This design was run with modified .lib files in place of the original ASAP7 PDK's. Gate delays, capacitances and power were changed (see the excerpt below), so these are not the results of the original ASAP7. The PDK's .lef, .gds and wire RC files are unchanged.

### config.mk
export PLATFORM = asap7
export DESIGN_NAME = row_feeder_flat
export DESIGN_NICKNAME = d
export VERILOG_FILES = /design/src/rtl/row_feeder_if.sv /design/src/rtl/row_feeder.sv /design/src/flat_wrapper.sv
export SDC_FILE = /design/constraint.sdc
export NUM_CORES = 1
export LEC_CHECK = 0
export ABC_CLOCK_PERIOD_IN_PS = 240
export BUFFER_PORTS_ARGS = -buffer_cell BUFx2_ASAP7_75t_R
export CORE_ASPECT_RATIO = 0.75
export CORE_MARGIN = 1
export CORE_UTILIZATION = 35
export CORNER = TC
export DETAILED_ROUTE_END_ITERATION = 10
export PLACE_DENSITY_LB_ADDON = 0.05
export SLEW_MARGIN = 20
export SYNTH_ARGS = -nofsm -noshare
export SYNTH_HDL_FRONTEND = slang
export SYNTH_SLANG_ARGS = --single-unit
export TC_NLDM_LIB_FILES = /design/modified/asap7sc7p5t_AO_RVT_TT_nldm_211120.lib /design/modified/asap7sc7p5t_INVBUF_RVT_TT_nldm_220122.lib /design/modified/asap7sc7p5t_OA_RVT_TT_nldm_211120.lib /design/modified/asap7sc7p5t_SIMPLE_RVT_TT_nldm_211120.lib /design/modified/asap7sc7p5t_SEQ_RVT_TT_nldm_220123.lib
### constraint.sdc
# times in ps, capacitances in fF
create_clock -name clk_os -period 240 [get_ports clk_os]
set_input_delay 0 -clock clk_os [delete_from_list [all_inputs] [get_ports clk_os]]
set_output_delay 0 -clock clk_os [all_outputs]
set_load 0.5 [all_outputs]
### src/rtl/row_feeder_if.sv
// Pixel-source and row-chain signals of row_feeder, bundled as one interface.
// master = pixel source / frame controller side, slave = the feeder itself.
interface row_feeder_if #(
    parameter int DATA_WIDTH_8 = 8,
    parameter int ADDR_WIDTH   = 10
);
    logic                    i_frame_start;
    logic                    i_pix_valid;
    logic [DATA_WIDTH_8-1:0] i_pix_data;
    logic                    o_pix_ready;
    logic                    o_wen;
    logic [DATA_WIDTH_8-1:0] o_fifo_in;
    logic [ADDR_WIDTH-1:0]   o_col;
    logic [ADDR_WIDTH-1:0]   o_row;
    logic                    o_window_valid;
    logic                    o_busy;
    logic                    o_frame_done;

    modport master (
        output i_frame_start, i_pix_valid, i_pix_data,
        input  o_pix_ready, o_wen, o_fifo_in, o_col, o_row,
               o_window_valid, o_busy, o_frame_done
    );

    modport slave (
        input  i_frame_start, i_pix_valid, i_pix_data,
        output o_pix_ready, o_wen, o_fifo_in, o_col, o_row,
               o_window_valid, o_busy, o_frame_done
    );
endinterface

### src/rtl/row_feeder.sv
// Streams one FRAME_WIDTH x FRAME_HEIGHT frame of pixels into a row chain with coordinates.
// Optional macro ROW_FEEDER_FLUSH_EN appends one row of zero pixels after the frame.
module row_feeder #(
    parameter int DATA_WIDTH_8   = 8,
    parameter int ADDR_WIDTH     = 10,
    parameter int FRAME_WIDTH    = 320,
    parameter int FRAME_HEIGHT   = 240,
    parameter int INTEGRAL_WIDTH = 3
) (
    input logic         clk_os,
    input logic         reset_os,
    row_feeder_if.slave bus
);

    localparam logic [ADDR_WIDTH-1:0] LAST_COL  = ADDR_WIDTH'(FRAME_WIDTH - 1);
    localparam logic [ADDR_WIDTH-1:0] LAST_ROW  = ADDR_WIDTH'(FRAME_HEIGHT - 1);
    localparam logic [ADDR_WIDTH-1:0] WIN_EDGE  = ADDR_WIDTH'(INTEGRAL_WIDTH - 1);
`ifdef ROW_FEEDER_FLUSH_EN
    localparam logic [ADDR_WIDTH-1:0] FLUSH_ROW = ADDR_WIDTH'(FRAME_HEIGHT);
`endif

    typedef enum logic [1:0] {
        IDLE   = 2'd0,
        STREAM = 2'd1,
        FLUSH  = 2'd2,
        DONE   = 2'd3
    } state_t;

    state_t                  state_q, state_d;
    logic [ADDR_WIDTH-1:0]   col_q, col_d;
    logic [ADDR_WIDTH-1:0]   row_q, row_d;
    logic                    wen_q, wen_d;
    logic [DATA_WIDTH_8-1:0] fifo_in_q, fifo_in_d;
    logic [ADDR_WIDTH-1:0]   out_col_q, out_col_d;
    logic [ADDR_WIDTH-1:0]   out_row_q, out_row_d;
    logic                    window_valid_q, window_valid_d;
    logic                    transfer;

    assign transfer = (state_q == STREAM) && bus.i_pix_valid;

    always_comb begin
        state_d        = state_q;
        col_d          = col_q;
        row_d          = row_q;
        wen_d          = 1'b0;
        fifo_in_d      = fifo_in_q;
        out_col_d      = out_col_q;
        out_row_d      = out_row_q;
        window_valid_d = 1'b0;

        case (state_q)
            IDLE: begin
                if (bus.i_frame_start) begin
                    state_d = STREAM;
                    col_d   = '0;
                    row_d   = '0;
                end
            end

            STREAM: begin
                if (transfer) begin
                    wen_d          = 1'b1;
                    fifo_in_d      = bus.i_pix_data;
                    out_col_d      = col_q;
                    out_row_d      = row_q;
                    window_valid_d = (row_q >= WIN_EDGE) && (col_q >= WIN_EDGE);
                    if (col_q == LAST_COL) begin
                        col_d = '0;
                        if (row_q == LAST_ROW) begin
                            row_d = '0;
`ifdef ROW_FEEDER_FLUSH_EN
                            state_d = FLUSH;
`else
                            state_d = DONE;
`endif
                        end else begin
                            row_d = row_q + 1'b1;
                        end
                    end else begin
                        col_d = col_q + 1'b1;
                    end
                end
            end

`ifdef ROW_FEEDER_FLUSH_EN
            // Column counter is reused to walk the zero row below the frame.
            FLUSH: begin
                wen_d     = 1'b1;
                fifo_in_d = '0;
                out_col_d = col_q;
                out_row_d = FLUSH_ROW;
                if (col_q == LAST_COL) begin
                    col_d   = '0;
                    state_d = DONE;
                end else begin
                    col_d = col_q + 1'b1;
                end
            end
`endif

            DONE: begin
                state_d = IDLE;
            end

            default: begin
                state_d = IDLE;
            end
        endcase
    end

    always_ff @(posedge clk_os or posedge reset_os) begin
        if (reset_os) begin
            state_q        <= IDLE;
            col_q          <= '0;
            row_q          <= '0;
            wen_q          <= 1'b0;
            fifo_in_q      <= '0;
            out_col_q      <= '0;
            out_row_q      <= '0;
            window_valid_q <= 1'b0;
        end else begin
            state_q        <= state_d;
            col_q          <= col_d;
            row_q          <= row_d;
            wen_q          <= wen_d;
            fifo_in_q      <= fifo_in_d;
            out_col_q      <= out_col_d;
            out_row_q      <= out_row_d;
            window_valid_q <= window_valid_d;
        end
    end

    assign bus.o_pix_ready    = (state_q == STREAM);
    assign bus.o_busy         = (state_q != IDLE);
    assign bus.o_frame_done   = (state_q == DONE);
    assign bus.o_wen          = wen_q;
    assign bus.o_fifo_in      = fifo_in_q;
    assign bus.o_col          = out_col_q;
    assign bus.o_row          = out_row_q;
    assign bus.o_window_valid = window_valid_q;

endmodule

### src/flat_wrapper.sv
// flat-port wrapper written by rule: the top's interface ports become plain ports
module row_feeder_flat 
#(
    parameter int DATA_WIDTH_8   = 8,
    parameter int ADDR_WIDTH     = 10,
    parameter int FRAME_WIDTH    = 320,
    parameter int FRAME_HEIGHT   = 240,
    parameter int INTEGRAL_WIDTH = 3
)
  (clk_os, reset_os, bus_i_frame_start, bus_i_pix_valid, bus_i_pix_data, bus_o_pix_ready, bus_o_wen, bus_o_fifo_in, bus_o_col, bus_o_row, bus_o_window_valid, bus_o_busy, bus_o_frame_done);
  row_feeder_if #(.DATA_WIDTH_8(DATA_WIDTH_8), .ADDR_WIDTH(ADDR_WIDTH)) bus_i ();
  input logic clk_os;
  input logic reset_os;
  input wire logic [$bits(bus_i.i_frame_start)-1:0] bus_i_frame_start;
  input wire logic [$bits(bus_i.i_pix_valid)-1:0] bus_i_pix_valid;
  input wire logic [$bits(bus_i.i_pix_data)-1:0] bus_i_pix_data;
  output wire logic [$bits(bus_i.o_pix_ready)-1:0] bus_o_pix_ready;
  output wire logic [$bits(bus_i.o_wen)-1:0] bus_o_wen;
  output wire logic [$bits(bus_i.o_fifo_in)-1:0] bus_o_fifo_in;
  output wire logic [$bits(bus_i.o_col)-1:0] bus_o_col;
  output wire logic [$bits(bus_i.o_row)-1:0] bus_o_row;
  output wire logic [$bits(bus_i.o_window_valid)-1:0] bus_o_window_valid;
  output wire logic [$bits(bus_i.o_busy)-1:0] bus_o_busy;
  output wire logic [$bits(bus_i.o_frame_done)-1:0] bus_o_frame_done;
  assign bus_i.i_frame_start = bus_i_frame_start;
  assign bus_i.i_pix_valid = bus_i_pix_valid;
  assign bus_i.i_pix_data = bus_i_pix_data;
  assign bus_o_pix_ready = bus_i.o_pix_ready;
  assign bus_o_wen = bus_i.o_wen;
  assign bus_o_fifo_in = bus_i.o_fifo_in;
  assign bus_o_col = bus_i.o_col;
  assign bus_o_row = bus_i.o_row;
  assign bus_o_window_valid = bus_i.o_window_valid;
  assign bus_o_busy = bus_i.o_busy;
  assign bus_o_frame_done = bus_i.o_frame_done;
  row_feeder #(.DATA_WIDTH_8(DATA_WIDTH_8), .ADDR_WIDTH(ADDR_WIDTH), .FRAME_WIDTH(FRAME_WIDTH), .FRAME_HEIGHT(FRAME_HEIGHT), .INTEGRAL_WIDTH(INTEGRAL_WIDTH)) u_core (.clk_os(clk_os), .reset_os(reset_os), .bus(bus_i));
endmodule
### asap7_excerpts/config.mk
# Some lines of asap7/config.mk
# A value set with ?= is a default, which the design's own settings replace.
export DONT_USE_CELLS          = *x1p*_ASAP7* *xp*_ASAP7*
export DONT_USE_CELLS          += SDF* ICG*
export PLACE_DENSITY ?= 0.60
export MIN_ROUTING_LAYER       ?= M2
export MIN_CLK_ROUTING_LAYER   ?= M4
export MAX_ROUTING_LAYER       ?= M7
### asap7_excerpts/tech.lef
# Some lines of asap7/lef/asap7_tech_1x_201209.lef
LAYER M1
  TYPE ROUTING ;
  DIRECTION VERTICAL ;
  PITCH 0.036 ;
  WIDTH 0.018 ;
END M1
LAYER M2
  TYPE ROUTING ;
  DIRECTION HORIZONTAL ;
  WIDTH 0.018 ;
  PITCH 0.045 0.036 ;
END M2
LAYER M3
  TYPE ROUTING ;
  DIRECTION VERTICAL ;
  PITCH 0.036 ;
  WIDTH 0.018 ;
END M3
LAYER M4
  TYPE ROUTING ;
  DIRECTION HORIZONTAL ;
  PITCH 0.048 ;
  WIDTH 0.024 ;
END M4
LAYER M5
  TYPE ROUTING ;
  DIRECTION VERTICAL ;
  PITCH 0.048 ;
  WIDTH 0.024 ;
END M5
LAYER M6
  TYPE ROUTING ;
  DIRECTION HORIZONTAL ;
  PITCH 0.064 ;
  WIDTH 0.032 ;
END M6
LAYER M7
  TYPE ROUTING ;
  DIRECTION VERTICAL ;
  PITCH 0.064 ;
  WIDTH 0.032 ;
  TYPE ROUTING ;
  DIRECTION VERTICAL ;
END M7
# Some lines of asap7/lef/asap7sc7p5t_28_R_1x_220121a.lef
SITE asap7sc7p5t
  CLASS CORE ;
  SIZE 0.054 BY 0.270 ;
END asap7sc7p5t
### asap7_excerpts/setRC.tcl
# Some lines of asap7/setRC.tcl
# Resistance in kohm and capacitance in fF, per um of wire. Final timing uses extracted values instead.
set_layer_rc -layer M2 -resistance 4.62311E-02 -capacitance 1.84542E-01
set_layer_rc -layer M3 -resistance 3.63251E-02 -capacitance 1.53955E-01
set_layer_rc -layer M4 -resistance 2.03083E-02 -capacitance 1.89434E-01
set_layer_rc -layer M5 -resistance 1.93005E-02 -capacitance 1.71593E-01
set_layer_rc -layer M6 -resistance 1.18619E-02 -capacitance 1.76146E-01
set_layer_rc -layer M7 -resistance 1.25311E-02 -capacitance 1.47030E-01
set_wire_rc -signal -resistance 3.23151E-02 -capacitance 1.73323E-01
set_wire_rc -clock -resistance 5.13971E-02 -capacitance 1.44549E-01
### asap7_excerpts/modified/cells.lib
/* modified .lib (not the original values) */
/* Excerpt of the modified library that the flow read. Cells: for some kinds of gate, the type with
   the most total area after synthesis. It also covers part of the worst setup path after layout.
   Delay tables are given for some arcs of that path, cut to the rows and columns near its slews and
   loads. Of an arc's conditions, only those that set its delay on the path are kept. Further tables
   are examples, with their first few index points only. Units and nominal conditions, the same in
   each file, are given once. Other cells, attributes and tables are omitted. */
/* /design/modified/asap7sc7p5t_AO_RVT_TT_nldm_211120.lib (modified) */
library (asap7sc7p5t_AO_RVT_TT_nldm_211120) {
  delay_model : table_lookup;
  capacitive_load_unit (1,ff);
  leakage_power_unit : "1pW";
  time_unit : "1ps";
  voltage_unit : "1V";
  nom_voltage : 0.7;
  lu_table_template (delay_template_7x7_x1) {
    variable_1 : input_net_transition;
    variable_2 : total_output_net_capacitance;
  }
  cell (AO21x1_ASAP7_75t_R) {
    area : 0.08748;
    leakage_power () {
      value : 69.1598;
    }
    pin (Y) {
      direction : output;
      function : "(A1 * A2) + (B)";
      timing () {
        related_pin : "A1";
        timing_sense : positive_unate;
        timing_type : combinational;
        cell_rise (delay_template_7x7_x1) {
          index_1 ("5, 10");
          index_2 ("0.72, 1.44");
          values ( \
            "13.9677, 16.7091", \
            "14.8958, 17.6359" \
          );
        }
      }
    }
    pin (A1) {
      direction : input;
      capacitance : 0.461501;
      rise_capacitance : 0.461501;
      fall_capacitance : 0.454408;
    }
    pin (A2) {
      direction : input;
      capacitance : 0.473117;
      rise_capacitance : 0.473117;
      fall_capacitance : 0.472776;
    }
    pin (B) {
      direction : input;
      capacitance : 0.473712;
      rise_capacitance : 0.468543;
      fall_capacitance : 0.473712;
    }
  }
}
/* /design/modified/asap7sc7p5t_INVBUF_RVT_TT_nldm_220122.lib (modified) */
library (asap7sc7p5t_INVBUF_RVT_TT_nldm_211120) {
  lu_table_template (delay_template_7x7_x1) {
    variable_1 : input_net_transition;
    variable_2 : total_output_net_capacitance;
  }
  cell (BUFx2_ASAP7_75t_R) {
    area : 0.0729;
    leakage_power () {
      value : 90.0412;
    }
    pin (Y) {
      direction : output;
      function : "A";
      timing () {
        related_pin : "A";
        timing_sense : positive_unate;
        timing_type : combinational;
        cell_rise (delay_template_7x7_x1) {
          index_1 ("5, 10");
          index_2 ("1.44, 2.88, 5.76");
          values ( \
            "11.4832, 13.7314, 17.7828", \
            "12.6886, 14.8896, 19.0152" \
          );
        }
      }
    }
    pin (A) {
      direction : input;
      capacitance : 0.42208;
      rise_capacitance : 0.42208;
      fall_capacitance : 0.422042;
    }
  }
  cell (INVx1_ASAP7_75t_R) {
    area : 0.04374;
    leakage_power () {
      value : 30.1837;
    }
    pin (Y) {
      direction : output;
      function : "!A";
      timing () {
        related_pin : "A";
        timing_sense : negative_unate;
        timing_type : combinational;
        cell_rise (delay_template_7x7_x1) {
          index_1 ("5, 10, 20");
          index_2 ("0.72, 1.44, 2.88");
          values ( \
            "3.45357, 4.92063, 7.78775", \
            "4.34968, 5.80795, 8.65645", \
            "5.7966, 7.6343, 10.5823" \
          );
        }
      }
    }
    pin (A) {
      direction : input;
      capacitance : 0.632327;
      rise_capacitance : 0.632327;
      fall_capacitance : 0.63204;
    }
  }
}
/* /design/modified/asap7sc7p5t_OA_RVT_TT_nldm_211120.lib (modified) */
library (asap7sc7p5t_OA_RVT_TT_nldm_211120) {
  lu_table_template (delay_template_7x7_x1) {
    variable_1 : input_net_transition;
    variable_2 : total_output_net_capacitance;
  }
  power_lut_template (power_template_7x7_x1) {
    variable_1 : input_transition_time;
    variable_2 : total_output_net_capacitance;
  }
  cell (OA21x2_ASAP7_75t_R) {
    area : 0.10206;
    leakage_power () {
      value : 78.2417;
    }
    pin (Y) {
      direction : output;
      function : "(A1 * B) + (A2 * B)";
      timing () {
        related_pin : "A1";
        timing_sense : positive_unate;
        timing_type : combinational;
        cell_rise (delay_template_7x7_x1) {
          index_1 ("5, 10, 20");
          index_2 ("1.44, 2.88");
          values ( \
            "18.09, 21.2529", \
            "19.3944, 22.5551", \
            "22.2334, 25.3462" \
          );
        }
      }
      internal_power () {
        related_pin : "B";
        when : "(!A1 * A2)";
        rise_power (power_template_7x7_x1) {
          index_1 ("5, 10, 20");
          index_2 ("1.44, 2.88, 5.76");
          values ( \
            "0.204242, 0.214112, 0.224126", \
            "0.199888, 0.20946, 0.21973", \
            "0.194967, 0.199399, 0.210553" \
          );
        }
      }
    }
    pin (A1) {
      direction : input;
      capacitance : 0.488122;
      rise_capacitance : 0.481488;
      fall_capacitance : 0.488122;
    }
    pin (A2) {
      direction : input;
      capacitance : 0.514704;
      rise_capacitance : 0.513853;
      fall_capacitance : 0.514704;
    }
    pin (B) {
      direction : input;
      capacitance : 0.503936;
      rise_capacitance : 0.503936;
      fall_capacitance : 0.497298;
    }
  }
}
/* /design/modified/asap7sc7p5t_SIMPLE_RVT_TT_nldm_211120.lib (modified) */
library (asap7sc7p5t_SIMPLE_RVT_TT_nldm_211120) {
  lu_table_template (delay_template_7x7_x1) {
    variable_1 : input_net_transition;
    variable_2 : total_output_net_capacitance;
  }
  power_lut_template (power_template_7x7_x1) {
    variable_1 : input_transition_time;
    variable_2 : total_output_net_capacitance;
  }
  cell (AND2x4_ASAP7_75t_R) {
    area : 0.1458;
    pin (Y) {
      direction : output;
      function : "(A * B)";
      timing () {
        related_pin : "B";
        timing_sense : positive_unate;
        timing_type : combinational;
        cell_rise (delay_template_7x7_x1) {
          index_1 ("5, 10");
          index_2 ("2.88, 5.76");
          values ( \
            "16.4345, 19.596", \
            "17.7574, 20.908" \
          );
        }
      }
    }
    pin (A) {
      direction : input;
      capacitance : 1.00236;
      rise_capacitance : 1.00236;
      fall_capacitance : 0.980137;
    }
    pin (B) {
      direction : input;
      capacitance : 0.966689;
      rise_capacitance : 0.965741;
      fall_capacitance : 0.966689;
    }
  }
  cell (AND3x1_ASAP7_75t_R) {
    area : 0.08748;
    leakage_power () {
      value : 56.4256;
    }
    pin (Y) {
      direction : output;
      function : "(A * B * C)";
    }
    pin (A) {
      direction : input;
      capacitance : 0.57796;
      rise_capacitance : 0.57732;
      fall_capacitance : 0.57796;
    }
    pin (B) {
      direction : input;
      capacitance : 0.541955;
      rise_capacitance : 0.541955;
      fall_capacitance : 0.530279;
    }
    pin (C) {
      direction : input;
      capacitance : 0.541244;
      rise_capacitance : 0.541244;
      fall_capacitance : 0.528491;
    }
  }
  cell (NAND2x1_ASAP7_75t_R) {
    area : 0.08748;
    leakage_power () {
      value : 35.5818;
    }
    pin (Y) {
      direction : output;
      function : "(!A) + (!B)";
      timing () {
        related_pin : "A";
        timing_sense : negative_unate;
        timing_type : combinational;
        cell_rise (delay_template_7x7_x1) {
          index_1 ("5, 10, 20");
          index_2 ("0.72, 1.44, 2.88");
          values ( \
            "6.53757, 8.40502, 12.0474", \
            "7.61827, 9.54702, 13.1772", \
            "9.92294, 11.8153, 15.4905" \
          );
        }
      }
      internal_power () {
        related_pin : "B";
        rise_power (power_template_7x7_x1) {
          index_1 ("5, 10");
          index_2 ("0.72, 1.44");
          values ( \
            "0.151238, 0.157254", \
            "0.145288, 0.150002" \
          );
        }
      }
    }
    pin (A) {
      direction : input;
      capacitance : 1.0595;
      rise_capacitance : 1.0595;
      fall_capacitance : 1.02075;
    }
    pin (B) {
      direction : input;
      capacitance : 1.05965;
      rise_capacitance : 1.05806;
      fall_capacitance : 1.05965;
    }
  }
  cell (NOR2x1_ASAP7_75t_R) {
    area : 0.08748;
    leakage_power () {
      value : 46.7758;
    }
    pin (Y) {
      direction : output;
      function : "(!A * !B)";
      timing () {
        related_pin : "A";
        timing_sense : negative_unate;
        timing_type : combinational;
        cell_rise (delay_template_7x7_x1) {
          index_1 ("5, 10");
          index_2 ("0.72, 1.44");
          values ( \
            "9.02126, 11.7484", \
            "10.4828, 13.2314" \
          );
        }
      }
    }
    pin (A) {
      direction : input;
      capacitance : 0.771047;
      rise_capacitance : 0.742082;
      fall_capacitance : 0.771047;
    }
    pin (B) {
      direction : input;
      capacitance : 0.783229;
      rise_capacitance : 0.783229;
      fall_capacitance : 0.781327;
    }
  }
  cell (OR2x2_ASAP7_75t_R) {
    area : 0.08748;
    leakage_power () {
      value : 78.0967;
    }
    pin (Y) {
      direction : output;
      function : "(A) + (B)";
      timing () {
        related_pin : "B";
        timing_sense : positive_unate;
        timing_type : combinational;
        cell_fall (delay_template_7x7_x1) {
          index_1 ("10, 20");
          index_2 ("1.44, 2.88");
          values ( \
            "19.5199, 22.2932", \
            "22.1306, 24.9043" \
          );
        }
      }
    }
    pin (A) {
      direction : input;
      capacitance : 0.542187;
      rise_capacitance : 0.53014;
      fall_capacitance : 0.542187;
    }
    pin (B) {
      direction : input;
      capacitance : 0.557217;
      rise_capacitance : 0.557217;
      fall_capacitance : 0.555928;
    }
  }
  cell (OR4x1_ASAP7_75t_R) {
    area : 0.10206;
    pin (Y) {
      direction : output;
      function : "(A) + (B) + (C) + (D)";
      timing () {
        related_pin : "C";
        timing_sense : positive_unate;
        timing_type : combinational;
        cell_fall (delay_template_7x7_x1) {
          index_1 ("5, 10, 20");
          index_2 ("1.44, 2.88");
          values ( \
            "32.43, 37.789", \
            "33.2852, 38.6367", \
            "34.935, 40.272" \
          );
        }
      }
      timing () {
        related_pin : "D";
        timing_sense : positive_unate;
        timing_type : combinational;
        cell_fall (delay_template_7x7_x1) {
          index_1 ("20, 40, 80");
          index_2 ("1.44, 2.88");
          values ( \
            "35.3388, 40.6825", \
            "38.093, 43.4097", \
            "42.1625, 47.69" \
          );
        }
      }
    }
    pin (A) {
      direction : input;
      capacitance : 0.637907;
      rise_capacitance : 0.637907;
      fall_capacitance : 0.633973;
    }
    pin (B) {
      direction : input;
      capacitance : 0.590485;
      rise_capacitance : 0.578949;
      fall_capacitance : 0.590485;
    }
    pin (C) {
      direction : input;
      capacitance : 0.586121;
      rise_capacitance : 0.574621;
      fall_capacitance : 0.586121;
    }
    pin (D) {
      direction : input;
      capacitance : 0.606938;
      rise_capacitance : 0.593627;
      fall_capacitance : 0.606938;
    }
  }
  cell (TIEHIx1_ASAP7_75t_R) {
    area : 0.04374;
    leakage_power () {
      value : 0.36827;
    }
    pin (H) {
      direction : output;
      function : "1";
    }
  }
  cell (XOR2x2_ASAP7_75t_R) {
    area : 0.16038;
    leakage_power () {
      value : 100.504;
    }
    pin (Y) {
      direction : output;
      function : "(A * !B) + (!A * B)";
      timing () {
        related_pin : "B";
        timing_sense : negative_unate;
        timing_type : combinational;
        when : "A";
        cell_rise (delay_template_7x7_x1) {
          index_1 ("10, 20");
          index_2 ("1.44, 2.88");
          values ( \
            "29.1337, 32.3557", \
            "32.0785, 35.3001" \
          );
        }
      }
    }
    pin (A) {
      direction : input;
      capacitance : 0.653794;
      rise_capacitance : 0.595794;
      fall_capacitance : 0.653794;
    }
    pin (B) {
      direction : input;
      capacitance : 0.690142;
      rise_capacitance : 0.690142;
      fall_capacitance : 0.684679;
    }
  }
}
/* /design/modified/asap7sc7p5t_SEQ_RVT_TT_nldm_220123.lib (modified) */
library (asap7sc7p5t_SEQ_RVT_TT_nldm_220123) {
  lu_table_template (delay_template_7x7) {
    variable_1 : input_net_transition;
    variable_2 : total_output_net_capacitance;
  }
  power_lut_template (passive_power_template_7x1) {
    variable_1 : input_transition_time;
  }
  cell (DFFASRHQNx1_ASAP7_75t_R) {
    area : 0.37908;
    leakage_power () {
      value : 118.308;
    }
    pin (QN) {
      direction : output;
      function : "IQN";
      timing () {
        related_pin : "CLK";
        timing_sense : non_unate;
        timing_type : rising_edge;
        cell_fall (delay_template_7x7) {
          index_1 ("10, 20");
          index_2 ("2.88, 5.76");
          values ( \
            "51.0196, 60.9571", \
            "53.5066, 63.4459" \
          );
        }
      }
    }
    pin (CLK) {
      direction : input;
      capacitance : 0.337916;
      rise_capacitance : 0.337916;
      fall_capacitance : 0.3366;
      internal_power () {
        when : "(!D * !RESETN * !SETN * !QN)";
        rise_power (passive_power_template_7x1) {
          index_1 ("5, 10, 20");
          values ( \
            "0.315077, 0.311647, 0.305889" \
          );
        }
      }
    }
    pin (D) {
      direction : input;
      capacitance : 0.410026;
      rise_capacitance : 0.410026;
      fall_capacitance : 0.407891;
    }
    pin (RESETN) {
      direction : input;
      capacitance : 0.540047;
      rise_capacitance : 0.540047;
      fall_capacitance : 0.538247;
    }
    pin (SETN) {
      direction : input;
      capacitance : 0.787999;
      rise_capacitance : 0.786385;
      fall_capacitance : 0.787999;
    }
    ff (IQN,IQNN) {
      clear : "!SETN";
      clocked_on : "CLK";
      next_state : "!D";
      preset : "!RESETN";
    }
  }
}
(results with the modified .lib)
# Word-level counts from Yosys, hierarchy flattened
# Cells that the tools add are included.
# Widths: inputs -> output; s select.
# totals
reg_bits	52
inputBits	12
out_inout_bits	33
word_cells	46
# classes
n_addsub	2
magnitude_cmp	2
eq_ne	8
mux	17
n_reduce_logical	9
# ops
op	n
$mux 10	6
$pmux 10 s2	2
$add 10x1->10 const B	2
$ge 10x2->1 const B	2
$eq 10x8->1 const B	1
$eq 10x9->1 const B	1
$mux 2	4
$reduce_and 4->1	2
$ne 2x1->1 const B	3
$mux 1	4
$pmux 2 s2	1
$reduce_bool 2->1	2
$reduce_and 3->1	1
$eq 2x1->1 const B	1
$eq 2x2->1 const B	1
$logic_and 1x1->1	2
$logic_not 2->1	1
$ne 2x2->1 const B	1
$reduce_and 2->1	1

# Depth between registers and ports, before layout
# depth
ltp_word	5
mapped_depth	7
mapped_depth_nobuf	5

# Worst setup path before layout
# OpenSTA, ideal clock, no wires.
# synth_path
path_kind	reg2reg
startpoint	reg u_core.col_q[4]
endpoint	reg u_core.col_q[9]
setup_time_ps	13.5
t_arrival_ps	184.2
required_ps	226.5
path_slack_ps	42.3
path_stages_with_launch	7
n_path_buf	1
synth_period_minus_slack_ps	197.7
cell_sequence	DFFASRHQNx1 -> BUFx6f -> OR4x1 -> OR2x2 -> OR4x1 -> XOR2x2 -> AND2x4
# synth_between
elab_chain_cells	4
elab_cells_between_ends	5
# synth_lines
item	line_no	text
from (decl)	row_feeder.sv:30	logic [ADDR_WIDTH-1:0] col_q, col_d;
from (signal assigned)	row_feeder.sv:123	col_q <= col_d;
$add 10x1->10 or $eq 10x9->1 (tied branches)	row_feeder.sv:80, row_feeder.sv:67	
$mux 10 (*)	row_feeder.sv:67	if (col_q == LAST_COL) begin
$mux 10 (*)	row_feeder.sv:61	if (transfer) begin
$pmux 10 s2 (*)	row_feeder.sv:51	case (state_q)
# Every way passes the cells marked *; elsewhere a longest branch is shown, timed or not. The select of a mux whose other input is x is not followed.
# A chain may end at the register's enable or synchronous reset.

# Worst setup path in the final report
# layout_path
startpoint	reg u_core.col_q[5]
endpoint	reg u_core.col_q[9]
# The elaborated chain is that of the path after synthesis.

# Cells and area after synthesis, for the excerpt's cell types
# synth_cells_by_type
cell_type	n	total_area_um2
DFFASRHQNx1	52	19.712
OA21x2	37	3.776
NAND2x1	31	2.712
INVx1	44	1.925
BUFx2	18	1.312
OR2x2	12	1.050
OR4x1	7	0.714
AND3x1	8	0.700
AO21x1	8	0.700
NOR2x1	5	0.437
XOR2x2	2	0.321
AND2x4	1	0.146
TIEHIx1	1	0.044
types not in the excerpt (17)	45	5.453
all cells	271	39.002

# Slew, load and delay along the final worst setup path
# Loads are pin plus wire capacitance. Wire resistance can move a delay away from a plain table lookup.
# layout_launch
path_kind	reg2reg
launch_clk_at_ps	35.9
# layout_path_arcs
cell_type	pins	edge_in_out	input_wire_delay_ps	input_slew_ps	load_cap_fF	arc_delay_ps	out_arrival_ps
DFFASRHQNx1	CLK -> QN	rise -> fall	0.0	15.4	3.36	53.9	89.8
OR4x1	D -> Y	fall -> fall	0.2	31.1	1.49	37.0	127.0
OR2x2	B -> Y	fall -> fall	0.1	16.0	2.78	23.6	150.7
OR4x1	C -> Y	fall -> fall	0.2	12.9	1.51	34.0	184.9
XOR2x2	B -> Y	fall -> rise	0.1	16.2	1.00	30.0	215.0
AND2x4	B -> Y	rise -> rise	0.0	9.2	0.56	15.0	230.0
# layout_path_end
t_arrival_ps	230.1
required_ps	264.9
path_slack_ps	34.9

(results with the modified .lib)
==> impl_metrics.tcl <==
set metrics [dict create \
    ios 45 \
    drt_iter0_drc 54 \
    first_pass_iters 4 \
    crit_fanout 4 \
    synth-seq-cells 52 \
    chipWidth_um 14.19 \
    antenna_cells 0 \
    drv_cap 0 \
    vdd.ir_drop.worst_uv 4766 \
    core_um2 108.3 \
    fin_cells 437 \
    wl_per_cell_um 1.652 \
    finalHoldViolations 0 \
    total_power_uw 778.7 \
    clock-root-buffer "BUFx4" \
    drv_slew 0 \
    setup_viol 0 \
    reg2reg_slack_ps 35 \
    h-tree-depth 2 \
    netlist_area_um2 39.00 \
    yosysWarnings 1 \
    critical_path_arrival_ps 230 \
    ant_nets 0 \
    numPortBuffers 44 \
    cts.sinks 52 \
    route.vias.total 2551 \
    insertion_delay_ps 37 \
    startpoint_type "flip-flop" \
    ys_seq_area_frac 0.5054 \
    area_growth_pct 21.01 \
    clock_skew_ps 2.501 \
    ys_types 30 \
    required_ps 265 \
    worstSetupPathType "flip-flop to flip-flop" \
    die_area_um2 158.1 \
    die_y_um 11.14 \
    via_per_inst 5.838 \
    worstSetupEndpointType "flip-flop" \
    dp_cells 421 \
    hold_path_class "input pin to asynchronous set/reset pin" \
    max_slew_margin 0.4361 \
    drive_above_1_share 0.3585 \
    avgSynthCellArea_um2 0.1439 \
    grt_pass1_vias 2379 \
    min_period_over_period 0.8547 \
    power.leakage_uw 0.01587 \
    grt_max_degree 53 \
    cts_setup_buffers 0 \
    finalNetCount 382 \
    post-route-util 0.4360 \
    layout_common_cells "BUFx2 (52), DFFASRHQNx1 (52), TIEHIx1 (52), INVx1 (44), OA21x2 (37)" \
    cts_buffers 5 \
    grt_pass1_wl_mm 1.179 \
    gp_congestion 0.5309 \
    overflow 0 \
    drc_errors 0 \
    cts_tree "built" \
    min_period_ps 205.1 \
    clk_path_buf_depth 2 \
    worst_pin_slew_ps 180.5 \
    status "finished clean" \
    reg2reg_from "u_core.col_q[5]" \
    syn_inst 271 \
    timing.hold.ws_ps 2.074 \
    power_density_nw_per_um2 16500 \
    ff2ff_path_depth 5 \
    initial_core_util 0.3603 \
    setup_tns_ps 0 \
    drt_wl_total_um 722 \
    path_clk_slew_ps 17 \
    dp_hpwl_um 516.2 \
    max_freq_ghz 4.875 \
    rr_endpoint "u_core.col_q[9]" \
    rows 33 \
    rsz0062_at_grt "no" \
    grtUsageTotal 0.05887 \
]
sequential cells by signal (all words and copies together), names as in the netlist:
register                   flops
u_core.bus.o_col              10
u_core.state_q                 2
u_core.row_q                  10
u_core.bus.o_fifo_in           8
u_core.bus.o_row              10
u_core.bus.o_wen               1
u_core.bus.o_window_valid      1
u_core.col_q                  10
cell usage after synthesis (all sizes together):
| cell type | count | area share |
|---|---|---|
| TIEHI | 1 | 0.0011 |
| AND3 | 9 | 0.023 |
| NAND2 | 31 | 0.070 |
| OR4 | 7 | 0.018 |
| OR5 | 1 | 0.0030 |
| OAI21 | 6 | 0.018 |
| OA22 | 1 | 0.0037 |
| OAI22 | 4 | 0.015 |
| NOR2 | 5 | 0.011 |
| AND4 | 5 | 0.014 |
| NOR3 | 1 | 0.0041 |
| XOR2 | 2 | 0.0082 |
| AOI221 | 1 | 0.0052 |
| DFFASRHQN | 52 | 0.51 |
| AOI21 | 3 | 0.0090 |
| OR2 | 13 | 0.031 |
| AND5 | 1 | 0.0075 |
| AND2 | 3 | 0.0082 |
| BUF | 24 | 0.053 |
| INV | 44 | 0.049 |
| OA21 | 37 | 0.097 |
| OR3 | 12 | 0.027 |
| AO21 | 8 | 0.018 |
stage by stage:
stage	worst slack, ps	cell area (um^2)
2_1_floorplan	42.29	41.23
3_3_place_gp	38.16	45.43
3_5_place_dp	35.17	45.43
4_1_cts	35.87	47.20
5_1_grt	31.42	47.20
6_report	34.86	47.20
what timing repair did:
| item | CTS | global route |
|---|---|---|
| hold buffers | 8 | 0 |
| hold endpoints to repair | 8 | 0 |
| gates resized for setup | 0 | 0 |
| endpoints found under the setup margin | 0 | 0 |
kinds of logic after synthesis:
group	count (synthesis)	synth area share
AND/OR/NAND/NOR	88	0.2172
buffers and inverters	68	0.1024
other	1	0.001121
flip-flops	52	0.5054
XOR/XNOR	2	0.008224
AO/OA/AOI/OAI	60	0.1656
report_power, final:
part,internal (uW),switching [uW]
registers,326,27.0
clock network,122,67.0
logic,138,99.6
total,585,194
metal layers:
metal	part of all wire	global-route usage	wire [um]
M7	0	0	0
M6	0.0028	0	2
M5	0.024	0.01495	17
M4	0.083	0.02636	60
M3	0.40	0.09488	289
M2	0.49	0.1566	352
final cells by class:
type                       instances  area, um^2
clock buffer                       7       1.123
sequential                        52       19.71
timing repair buffer              65       4.928
fill                             562       61.06
tap                               66       1.925
multi-input combinational        150       15.25
inverter                          44       1.925
tie                               52       2.274
clock inverter                     1     0.05832
worst max-delay path: stages (launching register included):
cell         delay, ps
DFFASRHQNx1         54
OR4x1               37
OR2x2               24
OR4x1               34
XOR2x2              30
AND2x4              15
worst max-delay path by stage:
stage	start	to	slack, ps	cells after the start
finish	u_core.col_q[5]	u_core.col_q[9]	35	5
CTS	u_core.col_q[5]	u_core.col_q[9]	36	5
global route	u_core.col_q[5]	u_core.col_q[9]	31	5
detailed placement	u_core.col_q[7]	u_core.row_q[6]	35	5
global placement	u_core.col_q[7]	u_core.row_q[6]	38	5
floorplan	u_core.col_q[4]	u_core.col_q[9]	42	6
(Power assumes the default switching activity.)
